## src/rtl/piece_lock_writer.sv

```systemverilog
`default_nettype none
// ============================================================================
// Module      : piece_lock_writer
// Description : Locks a four-block falling piece into the board RAM. The
//               piece is validated (color, range, alignment, distinct cells)
//               when the request is taken. The four target cells are then
//               read back and checked for occupancy. If all four are empty,
//               the piece color is written to each of them.
// Ports       : clk, rst_n          - clock, asynchronous active-low reset
//               lock_req, color     - lock request and piece color (0 = empty)
//               x1..x4, y1..y4      - top-left pixel coordinates of each block
//               rd_addr / rd_data   - board RAM read port (1-cycle latency)
//               wr_en/wr_addr/wr_data - board RAM write port
//               busy, done, err     - status: busy, success pulse, reject pulse
// Revision    : 1.0 - initial release
// ============================================================================
module piece_lock_writer #(
    parameter int unsigned X0   = 200,
    parameter int unsigned CELL = 20,
    parameter int unsigned COLS = 10,
    parameter int unsigned ROWS = 24
) (
    input  logic       clk,
    input  logic       rst_n,
    input  logic       lock_req,
    input  logic [2:0] color,
    input  logic [9:0] x1,
    input  logic [9:0] x2,
    input  logic [9:0] x3,
    input  logic [9:0] x4,
    input  logic [9:0] y1,
    input  logic [9:0] y2,
    input  logic [9:0] y3,
    input  logic [9:0] y4,
    output logic [7:0] rd_addr,
    input  logic [2:0] rd_data,
    output logic       wr_en,
    output logic [7:0] wr_addr,
    output logic [2:0] wr_data,
    output logic       busy,
    output logic       done,
    output logic       err
);

    localparam int unsigned X_MAX = X0 + (COLS - 1) * CELL;
    localparam int unsigned Y_MAX = (ROWS - 1) * CELL;

    typedef enum logic [2:0] {
        S_IDLE  = 3'd0,
        S_CHECK = 3'd1,
        S_WRITE = 3'd2,
        S_DONE  = 3'd3,
        S_ERR   = 3'd4
    } state_t;

    function automatic logic blk_ok(input logic [9:0] x, input logic [9:0] y);
        logic [31:0] xe;
        logic [31:0] ye;
        xe = {22'd0, x};
        ye = {22'd0, y};
        // The subtraction may wrap when xe < X0; the first term masks that case.
        return (xe >= X0) && (xe <= X_MAX) && (ye <= Y_MAX) &&
               (((xe - X0) % CELL) == 32'd0) && ((ye % CELL) == 32'd0);
    endfunction

    function automatic logic [7:0] blk_addr(input logic [9:0] x, input logic [9:0] y);
        logic [31:0] xe;
        logic [31:0] ye;
        xe = {22'd0, x};
        ye = {22'd0, y};
        return 8'((ye / CELL) * COLS + (xe - X0) / CELL);
    endfunction

    logic [3:0][9:0] blk_x;
    logic [3:0][9:0] blk_y;
    assign blk_x = {x4, x3, x2, x1};
    assign blk_y = {y4, y3, y2, y1};

    // Request-time validation and address mapping, taken straight from the inputs
    logic [3:0][7:0] req_addr;
    logic            req_ok;

    always_comb begin
        req_ok   = (color != 3'd0);
        req_addr = '0;
        for (int i = 0; i < 4; i++) begin
            req_addr[i] = blk_addr(blk_x[i], blk_y[i]);
            if (!blk_ok(blk_x[i], blk_y[i])) req_ok = 1'b0;
        end
        for (int i = 0; i < 3; i++) begin
            for (int j = i + 1; j < 4; j++) begin
                if (req_addr[i] == req_addr[j]) req_ok = 1'b0;
            end
        end
    end

    state_t          state_q, state_d;
    logic [3:0][7:0] addr_q, addr_d;
    logic [2:0]      color_q, color_d;
    logic [2:0]      cnt_q, cnt_d;    // next block index to issue (1-based progress)
    logic            coll_q, coll_d;  // an occupied cell has been seen
    logic [7:0]      rd_addr_q, rd_addr_d;
    logic            wr_en_q, wr_en_d;
    logic [7:0]      wr_addr_q, wr_addr_d;
    logic [2:0]      wr_data_q, wr_data_d;
    logic            done_q, done_d;
    logic            err_q, err_d;

    always_comb begin
        state_d   = state_q;
        addr_d    = addr_q;
        color_d   = color_q;
        cnt_d     = cnt_q;
        coll_d    = coll_q;
        rd_addr_d = rd_addr_q;
        wr_en_d   = 1'b0;
        wr_addr_d = wr_addr_q;
        wr_data_d = wr_data_q;
        done_d    = 1'b0;
        err_d     = 1'b0;
        case (state_q)
            S_IDLE: begin
                if (lock_req) begin
                    color_d = color;
                    addr_d  = req_addr;
                    if (req_ok) begin
                        state_d   = S_CHECK;
                        rd_addr_d = req_addr[0];
                        cnt_d     = 3'd1;
                        coll_d    = 1'b0;
                    end else begin
                        state_d = S_ERR;
                        err_d   = 1'b1;
                    end
                end
            end
            S_CHECK: begin
                // Read data lags the address by one cycle, so comparisons run
                // while cnt is 2..5 and the last one decides the outcome.
                if (cnt_q >= 3'd2) coll_d = coll_q | (rd_data != 3'd0);
                if (cnt_q < 3'd4) begin
                    rd_addr_d = addr_q[cnt_q[1:0]];
                    cnt_d     = cnt_q + 3'd1;
                end else if (cnt_q == 3'd4) begin
                    cnt_d = 3'd5;
                end else if (coll_d) begin
                    state_d = S_ERR;
                    err_d   = 1'b1;
                end else begin
                    state_d   = S_WRITE;
                    wr_en_d   = 1'b1;
                    wr_addr_d = addr_q[0];
                    wr_data_d = color_q;
                    cnt_d     = 3'd1;
                end
            end
            S_WRITE: begin
                if (cnt_q < 3'd4) begin
                    wr_en_d   = 1'b1;
                    wr_addr_d = addr_q[cnt_q[1:0]];
                    cnt_d     = cnt_q + 3'd1;
                end else begin
                    state_d = S_DONE;
                    done_d  = 1'b1;
                end
            end
            S_DONE:  state_d = S_IDLE;
            S_ERR:   state_d = S_IDLE;
            default: state_d = S_IDLE;
        endcase
    end

    always_ff @(posedge clk or negedge rst_n) begin
        if (!rst_n) begin
            state_q   <= S_IDLE;
            addr_q    <= '0;
            color_q   <= 3'd0;
            cnt_q     <= 3'd0;
            coll_q    <= 1'b0;
            rd_addr_q <= 8'd0;
            wr_en_q   <= 1'b0;
            wr_addr_q <= 8'd0;
            wr_data_q <= 3'd0;
            done_q    <= 1'b0;
            err_q     <= 1'b0;
        end else begin
            state_q   <= state_d;
            addr_q    <= addr_d;
            color_q   <= color_d;
            cnt_q     <= cnt_d;
            coll_q    <= coll_d;
            rd_addr_q <= rd_addr_d;
            wr_en_q   <= wr_en_d;
            wr_addr_q <= wr_addr_d;
            wr_data_q <= wr_data_d;
            done_q    <= done_d;
            err_q     <= err_d;
        end
    end

    assign rd_addr = rd_addr_q;
    assign wr_en   = wr_en_q;
    assign wr_addr = wr_addr_q;
    assign wr_data = wr_data_q;
    assign busy    = (state_q != S_IDLE);
    assign done    = done_q;
    assign err     = err_q;

endmodule
`default_nettype wire

```

## config.mk

```make
export PLATFORM = asap7
export DESIGN_NAME = piece_lock_writer
export DESIGN_NICKNAME = d
export VERILOG_FILES = /design/src/rtl/piece_lock_writer.sv
export SDC_FILE = /design/constraint.sdc
export NUM_CORES = 1
export LEC_CHECK = 0
export ABC_AREA = 0
export CORE_ASPECT_RATIO = 0.75
export CORE_MARGIN = 1
export CORE_UTILIZATION = 60
export CORNER = WC
export CTS_CLUSTER_DIAMETER = 20
export DETAILED_ROUTE_END_ITERATION = 10
export DONT_BUFFER_PORTS = 1
export PLACE_DENSITY = 0.9
export SYNTH_ARGS = -nofsm -noshare
export SYNTH_HDL_FRONTEND = slang
export SYNTH_SLANG_ARGS = --single-unit
```

## constraint.sdc

```tcl
# times in ps, capacitances in fF
create_clock -name clk -period 1800 [get_ports clk]
set_input_delay 0 -clock clk [delete_from_list [all_inputs] [get_ports clk]]
set_output_delay 0 -clock clk [all_outputs]
set_load 2 [all_outputs]
```

==> impl_metrics.csv, run 1 <==
group,metric,value,unit
pwr,vdd_drop_max,797,uV
clock_tree,cts_setup_buffers,0,
sta,fin_crit_sh,69.5,%
detailed_routing,wl_per_cell,2.54,um
pwr,p_int,176,uW
sta,tightest_slew,277,ps
sta,clock-skew-final,4.29,ps
detailed_routing,vias_per_cell,9.38,
pwr,cellPowerDensity,1430,nW/um2
sta,fmax,0.800,GHz
clock_tree,numCtsBuffers,9,
placement,io_buffers,0,
clock_tree,h-tree-depth,3,
detailed_routing,drt_pass1_iterations,4,
clock_tree,root_buffer,"BUFx8",
floorplanning,die_x,23.4,um
pwr,switchingPower,115,uW
pwr,pwr-share-clk,10.9,%
pwr,seqPwrFrac,16.8,%
placement,placed_cell_area,201,um2
sta,period_needed,1250,ps
detailed_routing,postRouteAntennaNets,0,
pwr,p_sw_share,39.3,%
floorplanning,initial_core_util,60.6,%
synth,ys_ff_latch,64,
clock_tree,clkTransAtPathRegs,22,ps
synth,yosysWarnings,1,
detailed_routing,drt-initial-drc-count,777,
placement,gp_congestion,0.619,
synth,synth_area_per_cell,0.115,um2
layout,diodes,0,
floorplanning,die_area,423,um2
pwr,power_leakage,1990,nW
worst_setup_path,cp.arrival,1293,ps
detailed_routing,drcViolationCount,0,
grt,grt_max_degree,65,
floorplanning,die_height,18.1,um
worst_setup_path,required,1843,ps
floorplanning,core,341,um2
layout,area_delta_synth_final,-0.819,%
flow_run,maxCapViolations,0,
hold_path,holdCritPathClass,"in -> reg",
synth,synth.distinct_cells,52,
detailed_routing,finalWirelength,4.73,mm
grt,grt_pass1_vias,14900,
worst_setup_path,crit_type,"in -> reg",
worst_setup_path,start_kind,"input port",
sta,hold_viol_final,0,
synth,synth_top_flop_cell,"DFFASRHQNx1",
synth,ys_seq_area_share,11.8,%
layout,seqCellArea,24.3,um2
pwr,combPwrFrac,72.3,%
grt,grt-ovfl-total,0,
clock_tree,clk_latency,76,ps
sta,timing.hold.ws,7.58,ps
layout,nFillCells,1689,
sta,setup_viol,0,
grt,grt.total_usage,13.0,%
sta,final_max_slew_viol_count,0,
clock_tree,cts_buffer_depth,2,
layout,post-route-util,60.1,%
layout,final_area,205,um2
placement,dpl.hpwl,3.62,mm
clock_tree,holdBufCountCts,17,
outcome,status,"completed",
sta,fin_setup_tns,0,ps
layout,fin_nets,1846,
layout,drive_gt1_share,30.8,%
clock_tree,cts_tree,"built",
sta,slew_headroom,13.4,%
sta,rsz0062_at_grt,"no",
detailed_routing,via_count,17400,
synth,async_flop_share,100,%
layout,multi_input_area,164,um2
floorplanning,rows,59,
synth,synth.cell_area,206,um2
worst_setup_path,end_kind,"flip-flop",
pwr,fin_total_pwr,293,uW
worst_setup_path,path_max_fanout,21,
grt,grt_pass1_wl,7.46,mm
clock_tree,cts_sinks,64,
synth,synthCells,1798,
floorplanning,ioPinCount,112,
[registers in the layout, indices dropped and copies added, names as in the netlist]
name	count
addr_q	32
cnt_q	3
coll_q	1
color_q	3
done	1
err	1
rd_addr	8
state_q	3
wr_addr	8
wr_data	3
wr_en	1
[placed cells by master, fill, tap and decap left out, drive strengths merged, types with 18 or more instances in the layout]
cell / instances
AND2: 81
AND3: 91
AND4: 56
AO21: 148
AO22: 26
AO31: 20
AO32: 25
AOI21: 39
AOI211: 22
BUF: 35
DFFASRHQN: 64
FA: 22
INV: 134
MAJ: 18
NAND2: 148
NOR2: 65
OA21: 103
OA211: 55
OA31: 21
OAI21: 47
OR2: 34
OR3: 115
OR4: 57
OR5: 22
TIEHI: 64
XNOR2: 67
XOR2: 48
[logic make-up after synthesis]
kind of cell | Yosys count | synth area share (%)
other | 1 | 0.0212
adders and majority gates | 40 | 3.32
buffers and inverters | 290 | 8.69
xor gates and xnor gates | 115 | 8.94
and+or+nand+nor | 709 | 32.4
AOI/OAI and AO/OA | 579 | 34.9
DFF | 64 | 11.8
[worst max-delay path: stages]
cell,delay [ps]
INVx1,64
AOI211x1,48
OA221x2,67
AO31x2,60
OR2x2,51
AO21x1,32
OA211x2,60
NOR2x1,25
FAx1,45
INVx1,47
NAND2x1,22
MAJx2,48
AO22x1,48
OR3x1,63
MAJx2,52
FAx1,158
XOR2x2,70
OR3x1,45
OR4x1,58
OA33x2,75
NAND3x2,42
AO21x2,60
AO22x2,42
[area by class of cell]
| type | instances | area share, % |
|---|---|---|
| Clock buffer | 12 | 1.04 |
| Clock inverter | 4 | 0.150 |
| Inverter | 130 | 2.80 |
| Multi-Input combinational cell | 1443 | 80.2 |
| Sequential cell | 64 | 11.9 |
| Tap cell | 118 | 1.68 |
| Tie cell | 64 | 1.37 |
| Timing Repair Buffer | 23 | 0.919 |
[power groups by stage]
stage	Clock, mW	Sequential, mW	Combinational, mW
detailed placement	0	0.0495	0.207
CTS	0.0317	0.0489	0.210
global route	0.0330	0.0496	0.219
floorplan	0	0.0479	0.197
global placement	0	0.0492	0.204
finish	0.0318	0.0491	0.212
[Yosys cell counts, types with 56 or more instances]
master       number  area (um2)
AND2x2           81        7.09
OR4x1            56        5.72
AND3x1           91        7.96
NAND2x1         147        12.9
INVx1           127        5.55
AO21x1          147        12.9
BUFx2           141        10.3
XNOR2x2          67        10.7
OA21x2          103        10.5
DFFASRHQNx1      64        24.3
OR3x1           115        10.1
NOR2x1           65        5.69
[per-layer routing]
layer / wire length [um] / global-route usage, %
M7: 0 / 0
M6: 2 / 0
M2: 1560 / 31.4
M4: 723 / 3.50
M3: 2310 / 26.0
M5: 132 / 2.14
[per-stage QoR]
step,instances,setup slack (ps)
3_3_place_gp,1825,527
3_5_place_dp,1825,499
6_report,1858,550
4_1_cts,1858,577
5_1_grt,1858,531
2_1_floorplan,1861,561
[final timing paths]
kind / from / end / slack (ps) / depth (start not counted)
max: x3[6] / rd_addr[5]$_DFFE_PN0P_ / 550 / 23
min: color[1] / color_q[1]$_DFFE_PN0P_ / 8 / 4
max reg2reg: state_q[1]$_DFFE_PN0P_ / color_q[0]$_DFFE_PN0P_ / 1178 / 6
min reg2reg: addr_q[26]$_DFFE_PN0P_ / addr_q[26]$_DFFE_PN0P_ / 85 / 1
max in group asynchronous: rst_n / wr_data[1]$_DFFE_PN0P_ / 1732 / 4
min in group asynchronous: rst_n / err$_DFF_PN0_ / 11 / 4
(Power assumes the default switching activity.)
==> inputs of run 2 (changes only) <==
- clock period: 1800 -> 1170 ps (I/O delays scaled with it)
==> run 2 against run 1 <==
Net effect: global-route usage hardly changed; cell area rose by 2.1%; clock power is 56% higher; largest cell class unchanged.
==> impl_metrics.csv, run 2 (synthesis results as in run 1) <==
group,metric,value,unit
layout,fin_nets,1897,
worst_setup_path,r2r_setup_slack,493,ps
clock_tree,cts_setup_buffers,0,
detailed_routing,dr_wl_m3,2.28,mm
floorplanning,die_area,423,um2
layout,diodes,0,
detailed_routing,postRouteAntennaNets,0,
clock_tree,numCtsBuffers,9,
floorplanning,rows,59,
detailed_routing,via_count,17500,
flow_run,maxCapViolations,0,
floorplanning,initial_core_util,60.6,%
placement,gp_congestion,0.597,
detailed_routing,vias_per_cell,9.19,
detailed_routing,wl_m2,1.56,mm
sta,final_max_slew_viol_count,0,
pwr,vdd_drop_max,1600,uV
pwr,cellPowerDensity,2190,nW/um2
clock_tree,h-tree-depth,3,
worst_setup_path,cp.arrival,1149,ps
sta,period_needed,1104,ps
worst_setup_path,path_max_fanout,20,
clock_tree,root_buffer,"BUFx8",
detailed_routing,wl_per_cell,2.48,um
floorplanning,die_x,23.4,um
layout,final_common_cell,"AO21x1",
grt,grt_pass1_vias,15200,
hold_path,holdCritPathClass,"in -> reg",
detailed_routing,routed-wl-m4,761,um
layout,drive_gt1_share,33.4,%
pwr,power_leakage,2050,nW
floorplanning,core,341,um2
clock_tree,holdBufCountCts,16,
pwr,combPwrFrac,72.7,%
layout,area_delta_synth_final,1.30,%
placement,pre_cts_ws,-0.953,ps
worst_setup_path,start_kind,"input port",
worst_setup_path,crit_type,"in -> reg",
sta,fmax,0.906,GHz
pwr,p_sw_share,39.0,%
sta,tightest_slew,273,ps
pwr,p_int,277,uW
detailed_routing,drt-initial-drc-count,520,
pwr,seqPwrFrac,16.5,%
pwr,pwr-share-clk,10.8,%
grt,grt-ovfl-total,0,
worst_setup_path,required,1215,ps
clock_tree,clkTransAtPathRegs,22,ps
detailed_routing,drcViolationCount,0,
sta,fin_setup_tns,0,ps
sta,hold_viol_final,0,
layout,nFillCells,1563,
layout,most-common-layout-cells,"147 x AO21x1, 146 x NAND2x1, 122 x INVx1, 115 x OR3x1, 103 x OA21x2",
grt,grt_max_degree,65,
grt,grt.total_usage,13.0,%
sta,fin_crit_sh,94.4,%
clock_tree,cts_sinks,64,
outcome,status,"completed",
sta,slew_headroom,14.6,%
sta,finalWorstSetupSlack,65.8,ps
pwr,switchingPower,179,uW
clock_tree,cts_tree,"built",
placement,dpl.hpwl,3.66,mm
sta,rsz0062_at_grt,"no",
sta,clock-skew-final,3.91,ps
sta,setup_viol,0,
layout,largest_reg_flops,32,
clock_tree,cts_buffer_depth,2,
floorplanning,die_height,18.1,um
grt,grt_pass1_wl,7.50,mm
detailed_routing,finalWirelength,4.74,mm
floorplanning,ioPinCount,112,
clock_tree,clk_latency,77,ps
detailed_routing,drt_pass1_iterations,4,
worst_setup_path,end_kind,"flip-flop",
layout,top_register,"addr_q",
placement,io_buffers,0,
## run 2: changes by cell type in the layout (fill, tap and decap cells not counted), sizes merged
cell  change
BUF      +51
INV       -1
## run 2: power groups by stage
| stage | combinational, mW | sequential (mW) | clock, mW |
|---|---|---|---|
| final | 0.333 | 0.0756 | 0.0496 |
| after CTS | 0.330 | 0.0753 | 0.0496 |
| after global placement | 0.321 | 0.0758 | 0 |
| after floorplan | 0.304 | 0.0736 | 0 |
| after detailed placement | 0.327 | 0.0762 | 0 |
| after global routing | 0.346 | 0.0762 | 0.0511 |
## run 2: metrics by stage
step	hold WS (ps)	power, mW	cells	util, %	cell area, um2
5_1_grt	5.65	0.473	1908	61.4	209
6_report	7.10	0.458	1908	61.4	209
4_1_cts	5.28	0.455	1908	61.4	209
3_5_place_dp	-26.6	0.403	1877	60.3	205
3_3_place_gp	-26.8	0.397	1877	60.3	205
2_1_floorplan	-28.2	0.377	1861	-	211
## run 2: worst paths after layout
kind                                   startpoint                     end  cells after the start
hold reg to reg            addr_q[26]$_DFFE_PN0P_  addr_q[26]$_DFFE_PN0P_                      1
min in group asynchronous                   rst_n  wr_data[1]$_DFFE_PN0P_                      4
hold / removal                           color[2]  color_q[2]$_DFFE_PN0P_                      4
max in group asynchronous                   rst_n   addr_q[9]$_DFFE_PN0P_                      4
setup reg to reg           state_q[1]$_DFFE_PN0P_  rd_addr[2]$_DFFE_PN0P_                      6
setup / recovery                            x3[9]  rd_addr[2]$_DFFE_PN0P_                     25
## run 2: final cells by class
cell class / count / area, um2 / area share (%)
Clock buffer: 12 / 2.19 / 1.05
Clock inverter: 3 / 0.262 / 0.126
Tap cell: 118 / 3.44 / 1.65
Sequential cell: 64 / 24.3 / 11.6
Timing Repair Buffer: 74 / 5.60 / 2.68
Tie cell: 64 / 2.80 / 1.34
Multi-Input combinational cell: 1443 / 165 / 78.8
Inverter: 130 / 5.88 / 2.81
## run 2: critical path, cell delays in order
cell and delay, ps:
OA211x2 63, OA31x2 40, OA221x2 60, AO31x2 41, OR2x2 41, AO21x1 32
OA211x2 57, NOR2x1 27, FAx1 37, INVx1 30, NAND2x1 17, MAJx2 45
AO22x2 45, OR3x1 54, MAJx2 52, FAx1 39, XNOR2x2 65, XNOR2x2 46
XOR2x2 41, OR3x1 44, OR4x1 52, OA33x2 74, NAND3x2 45, AO21x2 54
AO22x2 39
## run 2: routing by layer
metal	vias up	part of all wire (%)	global-route usage, %
M7	-	0	0
M6	0	0	0
M5	2	2.7	1.99
M4	118	16	3.65
M3	1689	48	25.7
M2	9265	33	31.9
M1	6454	-	-
==> inputs of run 3 (changes only) <==
- CORE_UTILIZATION: 60 -> 45
- PLACE_DENSITY: 0.9 -> 0.74
==> run 3 against run 2 <==
Net effect: core utilization decreased by 15 points; register-to-register slack got worse by 4 ps; total power down 0.92%; clock skew increased by 0.24 ps; global-route usage fell by 2.7 points; cell area up 0.17%; sequential share of layout area barely moved; critical path depth stayed put; wire length increased by 2.9%; cell count rose by 1.0%; critical path type unchanged.
==> impl_metrics.csv, run 3 (synthesis results as in run 1) <==
group,metric,value,unit
clock_tree,clkTransAtPathRegs,23,ps
sta,slew_headroom,11.8,%
sta,tightest_slew,282,ps
worst_setup_path,r2r_setup_slack,489,ps
layout,largest_reg_flops,32,
clock_tree,holdBufCountCts,16,
clock_tree,h-tree-depth,3,
worst_setup_path,required,1215,ps
layout,most-common-layout-cells,"147 x AO21x1, 146 x NAND2x1, 122 x INVx1, 115 x OR3x1, 103 x OA21x2",
detailed_routing,wl_per_cell,2.53,um
sta,setup_viol,0,
worst_setup_path,cp.arrival,1149,ps
detailed_routing,drt_pass1_iterations,4,
hold_path,holdCritPathClass,"in -> reg",
layout,final_common_cell,"AO21x1",
pwr,power_leakage,2050,nW
worst_setup_path,path_max_fanout,20,
flow_run,maxCapViolations,0,
floorplanning,die_area,549,um2
clock_tree,root_buffer,"BUFx8",
sta,fmax,0.906,GHz
layout,area_delta_synth_final,1.47,%
detailed_routing,via_count,17400,
floorplanning,core,453,um2
grt,grt-ovfl-total,0,
placement,dpl.hpwl,3.78,mm
clock_tree,cts_setup_buffers,0,
placement,placed_cell_area,206,um2
worst_setup_path,regToRegEndpoint,"rd_addr[4]$_DFFE_PN0P_",
grt,grt_pass1_vias,14900,
layout,top_register,"addr_q",
outcome,status,"completed",
layout,final_area,209,um2
sta,hold_viol_final,0,
layout,diodes,0,
detailed_routing,drt-initial-drc-count,579,
worst_setup_path,crit_type,"in -> reg",
placement,gp_congestion,0.589,
sta,final_max_slew_viol_count,0,
worst_setup_path,r2r.worst_path.cells,6,
clock_tree,numCtsBuffers,9,
clock_tree,cts_tree,"built",
detailed_routing,postRouteAntennaNets,0,
hold_path,min_to,"color_q[2]$_DFFE_PN0P_",
floorplanning,die_x,26.7,um
sta,period_needed,1104,ps
worst_setup_path,end_kind,"flip-flop",
grt,grt.total_usage,10.3,%
layout,fin_nets,1897,
detailed_routing,vias_per_cell,9.03,
grt,grt_max_degree,65,
sta,fin_crit_sh,94.4,%
worst_setup_path,start_kind,"input port",
hold_path,hold_path.startpoint,"color[2]",
pwr,cellPowerDensity,2170,nW/um2
hold_path,min_path_cells,4,
clock_tree,cts_buffer_depth,2,
sta,rsz0062_at_grt,"no",
worst_setup_path,regToRegStartpoint,"state_q[1]$_DFFE_PN0P_",
floorplanning,die_height,20.5,um
pwr,fin_total_pwr,454,uW
grt,grt_pass1_wl,7.62,mm
floorplanning,ioPinCount,112,
floorplanning,rows,68,
floorplanning,initial_core_util,45.6,%
clock_tree,clk_latency,76,ps
clock_tree,cts_sinks,64,
layout,drive_gt1_share,33.4,%
detailed_routing,finalWirelength,4.87,mm
pwr,vdd_drop_max,1380,uV
placement,io_buffers,0,
detailed_routing,drcViolationCount,0,
sta,clock-skew-final,4.15,ps
-- run 3: cell count changes in the layout (fill, tap and decap cells not counted) --
cell and delta:
INVx5 +1, INVx4 +1, BUFx8 +1, BUFx10 -3, INVx3 +1
-- run 3: per-stage QoR --
step	TNS, ps	hold WS, ps	worst slack (ps)	instances	utilization [%]
floorplan	-141	-28.2	-16.2	1861	-
global placement	0	-26.6	12.7	1895	45.4
detailed placement	-41.0	-26.5	-5.63	1895	45.4
CTS	0	5.93	73.5	1927	46.2
global route	0	5.25	38.0	1927	46.2
finish	0	6.76	65.8	1927	46.2
-- run 3: routing by layer --
metal	wire length [um]	track usage [%]	vias to the layer above	share of wire, %
M3	2330	19.8	1314	48
M5	158	2.11	0	3.2
M4	619	2.52	113	13
M2	1770	25.7	9518	36
M6	0	0	0	0
M1	-	-	6454	-
M7	0	0	-	0
-- run 3: cell type report --
type / count / area [um2]
clock buffers: 10 / 1.75
clock inverters: 6 / 0.525
fillers: 2181 / 244
inverters: 130 / 5.88
multi-input cells: 1443 / 165
flip-flops and latches: 64 / 24.3
well taps: 136 / 3.97
tie cells: 64 / 2.80
repair buffers: 74 / 5.60
-- run 3: worst max path at each step --
stage,start,end,slack (ps),cells past startpoint
after CTS,y2[7],rd_addr[1]$_DFFE_PN0P_,73,23
after global routing,y2[7],rd_addr[2]$_DFFE_PN0P_,38,23
after detailed placement,y2[7],rd_addr[3]$_DFFE_PN0P_,-6,23
after global placement,x3[9],rd_addr[6]$_DFFE_PN0P_,13,25
after floorplan,y4[7],rd_addr[0]$_DFFE_PN0P_,-16,23
final,x3[9],rd_addr[1]$_DFFE_PN0P_,66,25
-- run 3: power by group --
part | leakage (nW) | switching (mW) | total [mW] | internal, mW
logic | 1860 | 0.147 | 0.333 | 0.184
clock network | 41.5 | 0.0210 | 0.0457 | 0.0247
registers | 148 | 0.0111 | 0.0757 | 0.0644
-- run 3: worst max-delay path, stage by stage --
cell and delay, ps:
OA211x2 65, OA31x2 40, OA221x2 61, AO31x2 41
OR2x2 41, AO21x1 33, OA211x2 57, NOR2x1 27
FAx1 34, INVx1 31, NAND2x1 18, MAJx2 46
AO22x2 45, OR3x1 54, MAJx2 52, FAx1 38
XNOR2x2 65, XNOR2x2 45, XOR2x2 41, OR3x1 44
OR4x1 51, OA33x2 73, NAND3x2 44, AO21x2 54
AO22x2 38
